`src/rtl/id_check_if.sv`:
```
// Keypad, ID ROM and password-stage signals of the login front stage.
// The master side is the environment (keypad, ROM, password stage); the slave side is id_check.
interface id_check_if;
   logic        UserLoad;
   logic [3:0]  UserDigit;
   logic [4:0]  addr;
   logic [15:0] data_rom_ID;
   logic        logout;
   logic        matchedID;
   logic [2:0]  ID_internal_from_ID;
   logic        isGuest_from_ID;
   logic        idFail;
   logic        IDFailLED;

   modport master (
      output UserLoad, UserDigit, data_rom_ID, logout,
      input  addr, matchedID, ID_internal_from_ID, isGuest_from_ID, idFail, IDFailLED
   );

   modport slave (
      input  UserLoad, UserDigit, data_rom_ID, logout,
      output addr, matchedID, ID_internal_from_ID, isGuest_from_ID, idFail, IDFailLED
   );
endinterface

```
`src/rtl/id_check.sv`:
```
// Login front stage: collects a 4-digit hex ID, searches the ID ROM in ascending
// index order and holds the matched player index until the password stage logs out.
//
// state    | meaning
// DIGIT_1  | waiting for first digit (ID[15:12]); capture clears the fail LED
// DIGIT_2  | waiting for ID[11:8]
// DIGIT_3  | waiting for ID[7:4]
// DIGIT_4  | waiting for ID[3:0]; capture starts the search at index 0
// SET_ADDR | drive ROM address for current index
// ROM_WAIT | wait ROM_LAT cycles for ROM data
// COMPARE  | compare ROM data with entered ID
// MATCHED  | hold match outputs until logout
// FAIL     | one-cycle idFail pulse, set fail LED
module id_check #(
   parameter int          NUM_IDS    = 8,
   parameter int          ROM_LAT    = 2,
   parameter int          GUEST_IDX  = 7,
   parameter logic [15:0] INVALID_ID = 16'hFFFF
) (
   input  logic    clk,
   input  logic    rst,
   id_check_if.slave bus
);

   localparam int CNT_W = (ROM_LAT > 1) ? $clog2(ROM_LAT) : 1;
   localparam logic [CNT_W-1:0] LAST_WAIT = CNT_W'(ROM_LAT - 1);
   localparam logic [2:0]       LAST_IDX  = 3'(NUM_IDS - 1);
   localparam logic [2:0]       GUEST     = 3'(GUEST_IDX);

   typedef enum logic [3:0] {
      DIGIT_1, DIGIT_2, DIGIT_3, DIGIT_4,
      SET_ADDR, ROM_WAIT, COMPARE, MATCHED, FAIL
   } state_t;

   state_t           state, state_n;
   logic [15:0]      entered_id, entered_id_n;
   logic [2:0]       idx, idx_n;
   logic [CNT_W-1:0] wait_cnt, wait_cnt_n;
   logic [4:0]       addr_q, addr_n;
   logic             matched_q, matched_n;
   logic [2:0]       id_int_q, id_int_n;
   logic             guest_q, guest_n;
   logic             fail_led_q, fail_led_n;
   logic             id_fail;

   always_ff @(posedge clk) begin
      if (rst) begin
         state      <= DIGIT_1;
         entered_id <= '0;
         idx        <= '0;
         wait_cnt   <= '0;
         addr_q     <= '0;
         matched_q  <= 1'b0;
         id_int_q   <= '0;
         guest_q    <= 1'b0;
         fail_led_q <= 1'b0;
      end else begin
         state      <= state_n;
         entered_id <= entered_id_n;
         idx        <= idx_n;
         wait_cnt   <= wait_cnt_n;
         addr_q     <= addr_n;
         matched_q  <= matched_n;
         id_int_q   <= id_int_n;
         guest_q    <= guest_n;
         fail_led_q <= fail_led_n;
      end
   end

   always_comb begin
      state_n      = state;
      entered_id_n = entered_id;
      idx_n        = idx;
      wait_cnt_n   = wait_cnt;
      addr_n       = addr_q;
      matched_n    = matched_q;
      id_int_n     = id_int_q;
      guest_n      = guest_q;
      fail_led_n   = fail_led_q;
      id_fail      = 1'b0;

      case (state)
         DIGIT_1: if (bus.UserLoad) begin
            entered_id_n[15:12] = bus.UserDigit;
            fail_led_n          = 1'b0;
            state_n             = DIGIT_2;
         end
         DIGIT_2: if (bus.UserLoad) begin
            entered_id_n[11:8] = bus.UserDigit;
            state_n            = DIGIT_3;
         end
         DIGIT_3: if (bus.UserLoad) begin
            entered_id_n[7:4] = bus.UserDigit;
            state_n           = DIGIT_4;
         end
         DIGIT_4: if (bus.UserLoad) begin
            entered_id_n[3:0] = bus.UserDigit;
            idx_n             = '0;
            state_n           = SET_ADDR;
         end
         SET_ADDR: begin
            addr_n     = {2'b00, idx};
            wait_cnt_n = '0;
            state_n    = ROM_WAIT;
         end
         ROM_WAIT: begin
            wait_cnt_n = wait_cnt + CNT_W'(1);
            if (wait_cnt == LAST_WAIT) state_n = COMPARE;
         end
         COMPARE: begin
            // The filler value can never match, so an all-F entry always fails.
            if ((bus.data_rom_ID == entered_id) && (bus.data_rom_ID != INVALID_ID)) begin
               state_n = MATCHED;
            end else if (idx == LAST_IDX) begin
               state_n = FAIL;
            end else begin
               idx_n   = idx + 3'd1;
               state_n = SET_ADDR;
            end
         end
         MATCHED: begin
            if (bus.logout) begin
               matched_n    = 1'b0;
               id_int_n     = '0;
               guest_n      = 1'b0;
               entered_id_n = '0;
               idx_n        = '0;
               addr_n       = '0;
               state_n      = DIGIT_1;
            end else begin
               matched_n = 1'b1;
               id_int_n  = idx;
               guest_n   = (idx == GUEST);
            end
         end
         FAIL: begin
            id_fail      = 1'b1;
            fail_led_n   = 1'b1;
            entered_id_n = '0;
            state_n      = DIGIT_1;
         end
         default: begin
            entered_id_n = '0;
            idx_n        = '0;
            wait_cnt_n   = '0;
            addr_n       = '0;
            matched_n    = 1'b0;
            id_int_n     = '0;
            guest_n      = 1'b0;
            fail_led_n   = 1'b0;
            state_n      = DIGIT_1;
         end
      endcase
   end

   assign bus.addr                = addr_q;
   assign bus.matchedID           = matched_q;
   assign bus.ID_internal_from_ID = id_int_q;
   assign bus.isGuest_from_ID     = guest_q;
   assign bus.idFail              = id_fail;
   assign bus.IDFailLED           = fail_led_q;

endmodule

```
`src/flat_wrapper.sv`:
```
// flat-port wrapper written by rule: the top's interface ports become plain ports
module id_check_flat 
#(
   parameter int          NUM_IDS    = 8,
   parameter int          ROM_LAT    = 2,
   parameter int          GUEST_IDX  = 7,
   parameter logic [15:0] INVALID_ID = 16'hFFFF
)
  (clk, rst, bus_UserLoad, bus_UserDigit, bus_data_rom_ID, bus_logout, bus_addr, bus_matchedID, bus_ID_internal_from_ID, bus_isGuest_from_ID, bus_idFail, bus_IDFailLED);
  id_check_if bus_i ();
  input  logic clk;
  input  logic rst;
  input wire logic [$bits(bus_i.UserLoad)-1:0] bus_UserLoad;
  input wire logic [$bits(bus_i.UserDigit)-1:0] bus_UserDigit;
  input wire logic [$bits(bus_i.data_rom_ID)-1:0] bus_data_rom_ID;
  input wire logic [$bits(bus_i.logout)-1:0] bus_logout;
  output wire logic [$bits(bus_i.addr)-1:0] bus_addr;
  output wire logic [$bits(bus_i.matchedID)-1:0] bus_matchedID;
  output wire logic [$bits(bus_i.ID_internal_from_ID)-1:0] bus_ID_internal_from_ID;
  output wire logic [$bits(bus_i.isGuest_from_ID)-1:0] bus_isGuest_from_ID;
  output wire logic [$bits(bus_i.idFail)-1:0] bus_idFail;
  output wire logic [$bits(bus_i.IDFailLED)-1:0] bus_IDFailLED;
  assign bus_i.UserLoad = bus_UserLoad;
  assign bus_i.UserDigit = bus_UserDigit;
  assign bus_i.data_rom_ID = bus_data_rom_ID;
  assign bus_i.logout = bus_logout;
  assign bus_addr = bus_i.addr;
  assign bus_matchedID = bus_i.matchedID;
  assign bus_ID_internal_from_ID = bus_i.ID_internal_from_ID;
  assign bus_isGuest_from_ID = bus_i.isGuest_from_ID;
  assign bus_idFail = bus_i.idFail;
  assign bus_IDFailLED = bus_i.IDFailLED;
  id_check #(.NUM_IDS(NUM_IDS), .ROM_LAT(ROM_LAT), .GUEST_IDX(GUEST_IDX), .INVALID_ID(INVALID_ID)) u_core (.clk(clk), .rst(rst), .bus(bus_i));
endmodule
```
`config.mk`:
```
export PLATFORM = asap7
export DESIGN_NAME = id_check_flat
export DESIGN_NICKNAME = d
export VERILOG_FILES = /design/src/rtl/id_check_if.sv /design/src/rtl/id_check.sv /design/src/flat_wrapper.sv
export SDC_FILE = /design/constraint.sdc
export NUM_CORES = 1
export LEC_CHECK = 0
export BUFFER_PORTS_ARGS = -buffer_cell BUFx4_ASAP7_75t_R
export CORE_MARGIN = 1
export CORE_UTILIZATION = 55
export CORNER = TC
export CTS_BUF_LIST = BUFx8_ASAP7_75t_R
export DETAILED_ROUTE_END_ITERATION = 16
export HOLD_SLACK_MARGIN = 6.0
export PLACE_DENSITY = 0.91
export SYNTH_ARGS = -nofsm -noshare
export SYNTH_HDL_FRONTEND = slang
export SYNTH_SLANG_ARGS = --single-unit
export TNS_END_PERCENT = 50
```
`constraint.sdc`:
```
# times in ps, capacitances in fF
create_clock -name clk -period 285 [get_ports clk]
set_input_delay 42.75 -clock clk [delete_from_list [all_inputs] [get_ports clk]]
set_output_delay 42.75 -clock clk [all_outputs]
set_load 10 [all_outputs]
```
==> results of run 1 <==
cell usage after synthesis:
cell type and instances:
AO32x1 2, NAND2x1 4, DFFHQNx1 33, OR2x2 4, AO21x1 15, XNOR2x2 12, AO22x1 1, OR5x1 2
AND5x1 6, AND3x1 18, OA31x2 1, OA21x2 22, INVx1 28, NAND3x1 2, BUFx2 20, NOR2x1 21
OR3x1 10, AO211x2 1, OAI22x1 7, XNOR2x1 4, OR4x1 7, NOR3x1 3, AOI22x1 2, OAI21x1 2
OA211x2 4, AND4x1 7, TIELOx1 1, AOI21x1 1, AND2x2 11
layout make-up:
type                            count  area [sq um]  share of cell area [%]
Inverter                           28          1.22                    3.37
Timing Repair Buffer               46          4.56                    12.5
Clock buffer                        5         0.875                    2.40
Tap cell                           54          1.57                    4.33
Clock inverter                      3         0.204                   0.561
Multi-Input combinational cell    169          18.2                    50.1
Sequential cell                    33          9.62                    26.4
Tie cell                            2        0.0875                   0.240
how the worst max path moves through the flow:
stage                               start            end  depth (start not counted)
CTS                       u_core.state[2]     bus_idFail                          4
global route              u_core.state[2]     bus_idFail                          4
detailed placement    bus_data_rom_ID[14]  u_core.idx[0]                          7
global placement      bus_data_rom_ID[14]  u_core.idx[1]                          7
finish              u_core.entered_id[14]  u_core.idx[1]                          6
floorplan           u_core.entered_id[14]  u_core.idx[0]                          6
placed cells by master (no fill, tap or decap), types with 10 or more instances in the layout:
| cell | instances |
|---|---|
| AND2x2 | 11 |
| AND3x1 | 18 |
| AO21x1 | 15 |
| BUFx3 | 12 |
| BUFx4 | 33 |
| DFFHQNx1 | 33 |
| INVx1 | 28 |
| NOR2x1 | 21 |
| OA21x2 | 22 |
| OR3x1 | 10 |
| XNOR2x2 | 12 |
worst register-to-register path, delay by kind of cell, from the launching register on:
kind | cells | stage delay, ps
flops | 1 | 60
simple gates | 3 | 126
compound gates | 2 | 62
xor+xnor | 1 | 26
cells by family after synthesis:
| kind of cell | after synthesis | share of synthesized area, % |
|---|---|---|
| xor gates and xnor gates | 16 | 8.58 |
| and+or+nand+nor | 95 | 29.8 |
| buffers and inverters | 48 | 8.77 |
| AOI/OAI and AO/OA | 58 | 21.3 |
| other | 1 | 0.143 |
| DFF | 33 | 31.5 |
metal layers:
layer | part of all wire (%) | wire length [um] | vias to the layer above
M3 | 51 | 318 | 146
M6 | 0 | 0 | 0
M5 | 2.7 | 17 | 0
M2 | 37 | 229 | 1247
M4 | 9.1 | 57 | 21
M7 | 0 | 0 | -
M1 | - | - | 925
state kept, by name, indices dropped and copies added, names as in the netlist:
name                            count
u_core.state                        4
u_core.idx                          3
u_core.wait_cnt                     1
u_core.bus.addr                     3
u_core.entered_id                  16
u_core.bus.matchedID                1
u_core.bus.isGuest_from_ID          1
u_core.bus.ID_internal_from_ID      3
u_core.bus.IDFailLED                1
power breakdown:
group / switching [W] / internal, W / leakage [nW] / total (W)
Clock: 0.0000536 / 0.0000631 / 1.40 / 0.000117
Sequential: 0.0000172 / 0.000161 / 7.25 / 0.000178
Combinational: 0.000118 / 0.000116 / 25.7 / 0.000234
Total: 0.000189 / 0.000340 / 34.3 / 0.000529
through the flow:
| step | hold WS [ps] | cell area (sq um) | power, W | cells | worst slack (ps) |
|---|---|---|---|---|---|
| after global routing | 30.0 | 36.4 | 0.000542 | 340 | 0.460 |
| after CTS | 29.1 | 36.4 | 0.000527 | 340 | 8.24 |
| after detailed placement | 69.3 | 35.3 | 0.000413 | 332 | 6.55 |
| after floorplan | 59.4 | 30.6 | 0.000377 | 252 | 25.1 |
| after global placement | 69.1 | 35.3 | 0.000410 | 332 | 8.76 |
| final | 29.4 | 36.4 | 0.000529 | 340 | 5.60 |
==> out/qor.txt, run 1 <==
slowest CP cell = DFFHQNx1
Core Rows = 27
Worst Setup End Kind = flop
die width = 9.46 um
Root Buffer = BUFx8
Worst EP required = 327 ps
clock latency on the worst-skew pair = 47 ps
Unique masters post-synth = 29
Final Hold Vio Count = 0
cts repair resizes = 0
Critical R2R Capture = u_core.idx[1]
vias in the first global route = 2,173
IO Port Bufs = 33
drt total wl = 623 um
crit-path max cell delay = 60 ps
top post-synthesis cells by area = DFFHQNx1, OA21x2, XNOR2x2
Crit path buffers/inverters = 0
I/O pin count = 36
FMAX = 3.58 GHz
Worst Path Arrival = 322 ps
RSZ-0062 raised after global routing = false
Post-CTS Setup Bufs = 0
TritonCTS Buffers = 5
Hold Path Class = primary input to flop
Initial Utilization = 56.7%
Worst Clk Skew = 2.40 ps
PwrDens = 14,500 nW/um^2
Reg2Reg Setup Slack = 6 ps
fin. max-slew vios = 0
DPL Wire Length = 474 um
CTS H-Tree Depth = 2
Area Growth Syn to Fin = 19.0%
first-pass GRT wire length = 995 um
die height = 9.46 um
Iter 0 DRT Violations = 81
crit-path max FO = 3
post-synth top area share = 31.5%
largest net degree at the start of global routing = 20
GRT busiest layer = M2
CP cell instances = XNOR2x1 -> OR4x1 -> OR5x1 -> OR2x2 -> OA211x2 -> AO32x1
r2r worst-path depth = 6
Post-Syn Instances = 251
crit start category = flop
TritonCTS clock tree = done
# setup viols final = 0
Core Region = 53.9 sq um
GR Util M3 = 18.4%
grt ovf = 0
Total Routing Usage GR = 8.81%
number of fill cells = 282
gp weighted congestion = 0.528
Tcrit/Tclk final = 98.0%
Fin Setup TNS = 0 ps
Longest Clk Path Bufs = 2
WL/cell = 1.83 um
GRT M2 Usage = 19.1%
dominant cell type by area after synthesis = DFFHQNx1
hold buffers post-CTS = 0
Max Cap Viol = 0
grt M4 use = 2.64%
Final #Nets = 309
Worst-Margin Slew = 81.0 ps
P_leak = 34.3 nW
Ys Warns = 1
#FFs+latches synth = 33
CP Class = flop to flop
Residual DRC = 0
maximum VDD drop = 0.00350 V
layout cell share with drive strength beyond 1 = 38.1%
fin crit period = 279 ps
worst hold endpoint = u_core.bus.matchedID
Post-Syn Area per Cell = 0.122 sq um
run status = completed
Reg clk slew, reported paths = 16 ps
Antenna Nets Post-Route = 0
Top delay family on crit path = simple AND/OR/NAND/NOR gates
Mapped Area = 30.6 sq um
hold path depth = 2
TritonRoute pass-1 iters = 2
clock tree sinks = 33
Slew HR = 74.7%
Finished Core Util = 67.5%
beginning of the worst hold path = rst
Antenna Cells = 0
Seq/Total Area, Yosys = 31.5%
DR vias = 2,339
Vias/cell = 6.88
reg2reg start = u_core.entered_id[14]
Die ar. = 89.4 sq um
No activity file was read; power rests on OpenSTA's default activity.
==> inputs of run 2 (changes only) <==
--- a/config.mk
+++ b/config.mk
@@ -5,6 +5,7 @@
 export SDC_FILE = /design/constraint.sdc
 export NUM_CORES = 1
 export LEC_CHECK = 0
+export ABC_AREA = 1
 export BUFFER_PORTS_ARGS = -buffer_cell BUFx4_ASAP7_75t_R
 export CORE_MARGIN = 1
 export CORE_UTILIZATION = 55
@@ -12,7 +13,7 @@
 export CTS_BUF_LIST = BUFx8_ASAP7_75t_R
 export DETAILED_ROUTE_END_ITERATION = 16
 export HOLD_SLACK_MARGIN = 6.0
-export PLACE_DENSITY = 0.91
+export PLACE_DENSITY = 0.89
 export SYNTH_ARGS = -nofsm -noshare
 export SYNTH_HDL_FRONTEND = slang
 export SYNTH_SLANG_ARGS = --single-unit
==> run 2 against run 1 <==
Design area increased by 28%. Total power increased by 53%. Clock skew decreased by 0.69 ps. Synthesized cell count increased by 29%. Hold slack got worse by 0.56 ps. Worst setup slack got worse by 0.073 ps. Cell count increased by 29%. Clock power about the same. Critical path depth decreased by 1. Largest power group unchanged.
==> out/qor.txt, run 2 <==
Worst Clk Skew = 1.70 ps
vias in the first global route = 2,634
Seq/Total Area, Yosys = 24.7%
register area = 9.64 sq um
Worst-Margin Slew = 57.9 ps
largest net degree at the start of global routing = 16
Longest Clk Path Bufs = 2
gp weighted congestion = 0.517
DPL Wire Length = 570 um
M3 routed WL = 363 um
switching share of power = 38.5%
clock latency on the worst-skew pair = 47 ps
r2r worst-path depth = 10
CTS H-Tree Depth = 2
CP Class = flop to primary output
Root Buffer = BUFx8
Worst Setup End Kind = primary output
number of fill cells = 374
Core Rows = 30
Slew HR = 81.9%
Min Hold Slack = 28.8 ps
Residual DRC = 0
top post-synthesis cells by area = DFFHQNx1, NAND2x1, NOR2x1
Area Growth Syn to Fin = 19.3%
crit-path max FO = 3
hold path depth = 2
fin crit period = 279 ps
Die ar. = 109 sq um
biggest registers after layout = u_core.entered_id (16), u_core.state (4)
post-synth top area share = 24.7%
Core Region = 67.8 sq um
M2 wire length = 249 um
Fin Setup TNS = 0 ps
Internal = 0.000495 W
first-pass GRT wire length = 1.14 mm
Mapped Area = 39.0 sq um
Final Hold Vio Count = 0
Max Cap Viol = 0
DR vias = 2,660
PwrDens = 17,300 nW/um^2
# setup viols final = 0
I/O pin count = 36
Finished Core Util = 68.6%
P_leak = 41.7 nW
Combinational Power Share = 58.0%
Hold Path Class = primary input to flop
FMAX = 3.58 GHz
Clk network pwr share = 14.4%
Reg clk slew, reported paths = 13 ps
run status = completed
Worst EP required = 242 ps
Ys Warns = 1
fin. max-slew vios = 0
TritonCTS clock tree = done
commonest non-fill, non-tap cell in the layout = NAND2x1
Sw Pwr = 0.000311 W
maximum VDD drop = 0.00404 V
layout cell share with drive strength beyond 1 = 40.5%
#FFs+latches synth = 33
highest metal used = M5
TritonRoute pass-1 iters = 3
clock tree sinks = 33
Unique masters post-synth = 33
Post-Syn Instances = 324
Worst Path Arrival = 237 ps
Final #Nets = 404
Post-Syn Area per Cell = 0.120 sq um
Antenna Nets Post-Route = 0
Placement Setup Slack = 6.84 ps
max reg flops = 16
M4 WL post-DR = 49 um
area of the multi-input gates = 26.4 sq um
top-count cell post-synth = NAND2x1
drt total wl = 685 um
grt ovf = 0
crit start category = flop
Initial Utilization = 57.5%
Antenna Cells = 0
Reg2Reg Setup Slack = 9 ps
die width = 10.4 um
TritonCTS Buffers = 5
worst hold endpoint = u_core.wait_cnt
die height = 10.4 um
Synth async-reset ratio = 0%
reg2reg start = u_core.state[0]
Biggest register = u_core.entered_id
commonest cells after routing, fill and taps aside = NAND2x1, INVx1, NOR2x1, BUFx4, DFFHQNx1
WL/cell = 1.56 um
post-route cell area = 46.5 sq um
final worst slack = 5.53 ps
sequential share of power = 27.5%
most common flop cell mapped by yosys = DFFHQNx1
Placed Area = 44.7 sq um
beginning of the worst hold path = rst
Total Routing Usage GR = 8.07%
Tcrit/Tclk final = 98.1%
Critical R2R Capture = u_core.state[0]
Vias/cell = 6.05
RSZ-0062 raised after global routing = false
Post-synth top cells = NAND2x1, DFFHQNx1, INVx1, NOR2x1, AO21x1
IO Port Bufs = 33
Iter 0 DRT Violations = 54
dominant cell type by area after synthesis = DFFHQNx1
-- run 2: cell count changes in the layout (fill, tap and decap cells not counted), moves of 7 or more --
cell     before  now
OAI21x1       2   14
XOR2x2        0   16
NAND2x1       4   54
OA21x2       22   11
AND3x1       18    9
AOI21x1       1   14
NOR2x1       21   33
OR3x1        10    1
BUFx3        12   20
OAI22x1       7    0
AND2x4        0    7
OR4x1         7    0
NOR2x2        0    7
-- run 2: layer usage --
metal | track usage (%) | vias to the layer above
M4 | 2.11 | 21
M6 | 0 | 0
M1 | - | 1130
M5 | 2.73 | 0
M3 | 17.7 | 107
M2 | 16.4 | 1402
M7 | 0 | -
-- run 2: what timing repair did --
action | CTS | global route
setup buffers | 3 | 4
gates resized for setup | 1 | 0
gates cloned | 0 | 0
hold buffers | 0 | 0
setup endpoints to repair | 1 | 6
pin swaps | 0 | 1
-- run 2: how the worst max path moves through the flow --
stage               startpoint                     to  slack [ps]
4_1_cts        u_core.state[1]  u_core.entered_id[11]           6
3_3_place_gp   u_core.state[0]          u_core.idx[2]          10
3_5_place_dp   u_core.state[0]          u_core.idx[2]           7
2_1_floorplan  u_core.state[3]        u_core.state[0]          16
6_report       u_core.state[0]             bus_idFail           6
5_1_grt        u_core.state[0]             bus_idFail         0.9
-- run 2: worst max-delay path, stage by stage (launching register included) --
cell and delay (ps):
DFFHQNx2 67, NAND2x2 26, NOR2x1 18, BUFx3 21, AND2x2 20, BUFx4 36
-- run 2: logic make-up after synthesis --
family,synth area share [%]
xor gates and xnor gates,13.2
other,0.112
DFF,24.7
AOI/OAI and AO/OA,18.9
buffers and inverters,7.41
and+or+nand+nor,35.7
-- run 2: layout make-up --
class                           instances  share of cell area (%)
Inverter                               43                    4.55
Clock buffer                            6                    2.26
Clock inverter                          1                  0.0940
Tie cell                                2                   0.188
Timing Repair Buffer                   55                    11.6
Sequential cell                        33                    20.7
Tap cell                               60                    3.76
Multi-Input combinational cell        240                    56.8
-- run 2: power groups by stage --
stage | Clock, W | Combinational [W] | Sequential [W]
after floorplan | 0 | 0.000392 | 0.000221
after global placement | 0 | 0.000438 | 0.000229
after detailed placement | 0 | 0.000444 | 0.000230
after CTS | 0.000118 | 0.000458 | 0.000222
after global routing | 0.000123 | 0.000486 | 0.000224
final | 0.000116 | 0.000468 | 0.000222
-- run 2: per-stage QoR --
step,power (W),std cells
final,0.000806,440
after global routing,0.000833,440
after CTS,0.000798,436
after detailed placement,0.000674,426
after global placement,0.000666,426
after floorplan,0.000613,325
==> inputs of run 3 (changes only) <==
--- a/config.mk
+++ b/config.mk
@@ -7,13 +7,14 @@
 export LEC_CHECK = 0
 export ABC_AREA = 1
 export BUFFER_PORTS_ARGS = -buffer_cell BUFx4_ASAP7_75t_R
+export CORE_ASPECT_RATIO = 0.5
 export CORE_MARGIN = 1
-export CORE_UTILIZATION = 55
+export CORE_UTILIZATION = 40
 export CORNER = TC
 export CTS_BUF_LIST = BUFx8_ASAP7_75t_R
 export DETAILED_ROUTE_END_ITERATION = 16
 export HOLD_SLACK_MARGIN = 6.0
-export PLACE_DENSITY = 0.89
+export PLACE_DENSITY = 0.72
 export SYNTH_ARGS = -nofsm -noshare
 export SYNTH_HDL_FRONTEND = slang
 export SYNTH_SLANG_ARGS = --single-unit
==> run 3 against run 2 <==
Cell count is 4.1% lower. Sequential cell count stayed put. Design area is 2.2% lower. Routed wire length is 3.1% lower. Maximum frequency is 0.26% higher. Global-route usage is 2.0 points lower. Non-clock buffer count is 9 lower. Critical path depth is 1 lower. Via count is 1.9% lower. First-iteration DRC count is 48% lower. Utilization is 20 points lower. Largest cell class unchanged. Largest power group unchanged. Highest routed layer unchanged.
==> out/qor.txt, run 3 (synthesis gave the netlist of run 2 again) <==
RSZ-0062 raised after global routing = false
final worst slack = 6.25 ps
sequential share of power = 28.2%
Top delay family on crit path = flip-flops
Longest Clk Path Bufs = 2
DR vias = 2,610
first-pass GRT wire length = 1.09 mm
commonest non-fill, non-tap cell in the layout = NAND2x1
Internal = 0.000490 W
Worst Path Arrival = 236 ps
WL/cell = 1.57 um
Hold Path Class = primary input to flop
switching share of power = 38.6%
Root Buffer = BUFx8
max reg flops = 16
Crit path buffers/inverters = 1
Placement Setup Slack = 4.44 ps
Final #Nets = 395
crit-path max cell delay = 77 ps
Final Hold Vio Count = 0
TritonCTS clock tree = done
Reg clk slew, reported paths = 14 ps
crit start category = flop
r2r worst-path depth = 9
Vias/cell = 6.18
post-route cell area = 45.5 sq um
Post-CTS Setup Bufs = 0
vias in the first global route = 2,414
CTS H-Tree Depth = 2
Area Growth Syn to Fin = 16.8%
Max Cap Viol = 0
Die ar. = 143 sq um
slowest CP cell = DFFHQNx2
Initial Utilization = 41.4%
crit-path max FO = 4
die height = 8.98 um
commonest cells after routing, fill and taps aside = NAND2x1, INVx1, NOR2x1, BUFx4, DFFHQNx1
Core Rows = 25
TritonCTS Buffers = 5
fin. max-slew vios = 0
Antenna Nets Post-Route = 0
Combinational Power Share = 55.2%
Slew HR = 81.9%
Worst Clk Skew = 2.34 ps
clock latency on the worst-skew pair = 47 ps
Residual DRC = 0
TritonRoute pass-1 iters = 3
gp weighted congestion = 0.527
Total Routing Usage GR = 6.03%
Worst Setup End Kind = primary output
Placed Area = 44.2 sq um
Biggest register = u_core.entered_id
DPL Wire Length = 558 um
largest net degree at the start of global routing = 20
Fin Setup TNS = 0 ps
CP Class = flop to primary output
Iter 0 DRT Violations = 28
fin crit period = 279 ps
clock tree sinks = 33
Antenna Cells = 0
Worst EP required = 242 ps
grt ovf = 0
Core Region = 94.0 sq um
Tcrit/Tclk final = 97.8%
layout cell share with drive strength beyond 1 = 39.5%
Critical Path Stages = 4
CP cell instances = NAND2x2 -> NOR2x1 -> AND2x2 -> BUFx4
Sw Pwr = 0.000308 W
drt total wl = 664 um
biggest registers after layout = u_core.entered_id (16), u_core.state (4)
die width = 16.0 um
PwrDens = 17,500 nW/um^2
FMAX = 3.59 GHz
maximum VDD drop = 0.00487 V
P_leak = 40.5 nW
# setup viols final = 0
hold path depth = 2
Clk network pwr share = 16.6%
Worst-Margin Slew = 57.9 ps
run status = completed
IO Port Bufs = 33
I/O pin count = 36
run 3: area by class of cell:
| type | instances | area [sq um] |
|---|---|---|
| sequential | 33 | 9.64 |
| fill | 516 | 48.5 |
| clock inverter | 1 | 0.0583 |
| multi-input combinational | 240 | 26.4 |
| clock buffer | 7 | 1.22 |
| timing repair buffer | 46 | 4.51 |
| tap | 50 | 1.46 |
| inverter | 43 | 2.11 |
| tie | 2 | 0.0875 |
run 3: stage by stage:
stage,hold slack (ps),power [W],util (%),std cells
floorplan,51.5,0.000613,-,325
global placement,67.1,0.000668,47.0,414
detailed placement,67.8,0.000671,47.0,414
CTS,29.0,0.000801,48.4,422
global route,30.4,0.000827,48.4,422
finish,28.4,0.000798,48.4,422
run 3: power groups by stage:
stage,Combinational [W],Sequential (W),Clock (W)
3_3_place_gp,0.000439,0.000229,0
5_1_grt,0.000461,0.000227,0.000138
3_5_place_dp,0.000441,0.000229,0
6_report,0.000440,0.000225,0.000132
2_1_floorplan,0.000392,0.000221,0
4_1_cts,0.000442,0.000225,0.000134
run 3: routing by layer:
layer | GRT usage [%] | wire length [um] | vias to the layer above
M1 | - | - | 1113
M2 | 14.7 | 300 | 1362
M3 | 11.2 | 294 | 111
M4 | 1.71 | 50 | 24
M5 | 1.67 | 20 | 0
M6 | 0 | 0 | 0
M7 | 0 | 0 | -
run 3: final timing paths:
kind	start	end	slack (ps)
max	u_core.state[0]	bus_idFail	6
min	rst	u_core.idx[0]	28
max reg2reg	u_core.state[0]	u_core.entered_id[9]	11
min reg2reg	u_core.entered_id[0]	u_core.entered_id[0]	68
run 3: what timing repair did:
item | in CTS | in global routing
gates resized for setup | 0 | 1
endpoints found under the setup margin | 0 | 4
hold buffers | 0 | 0
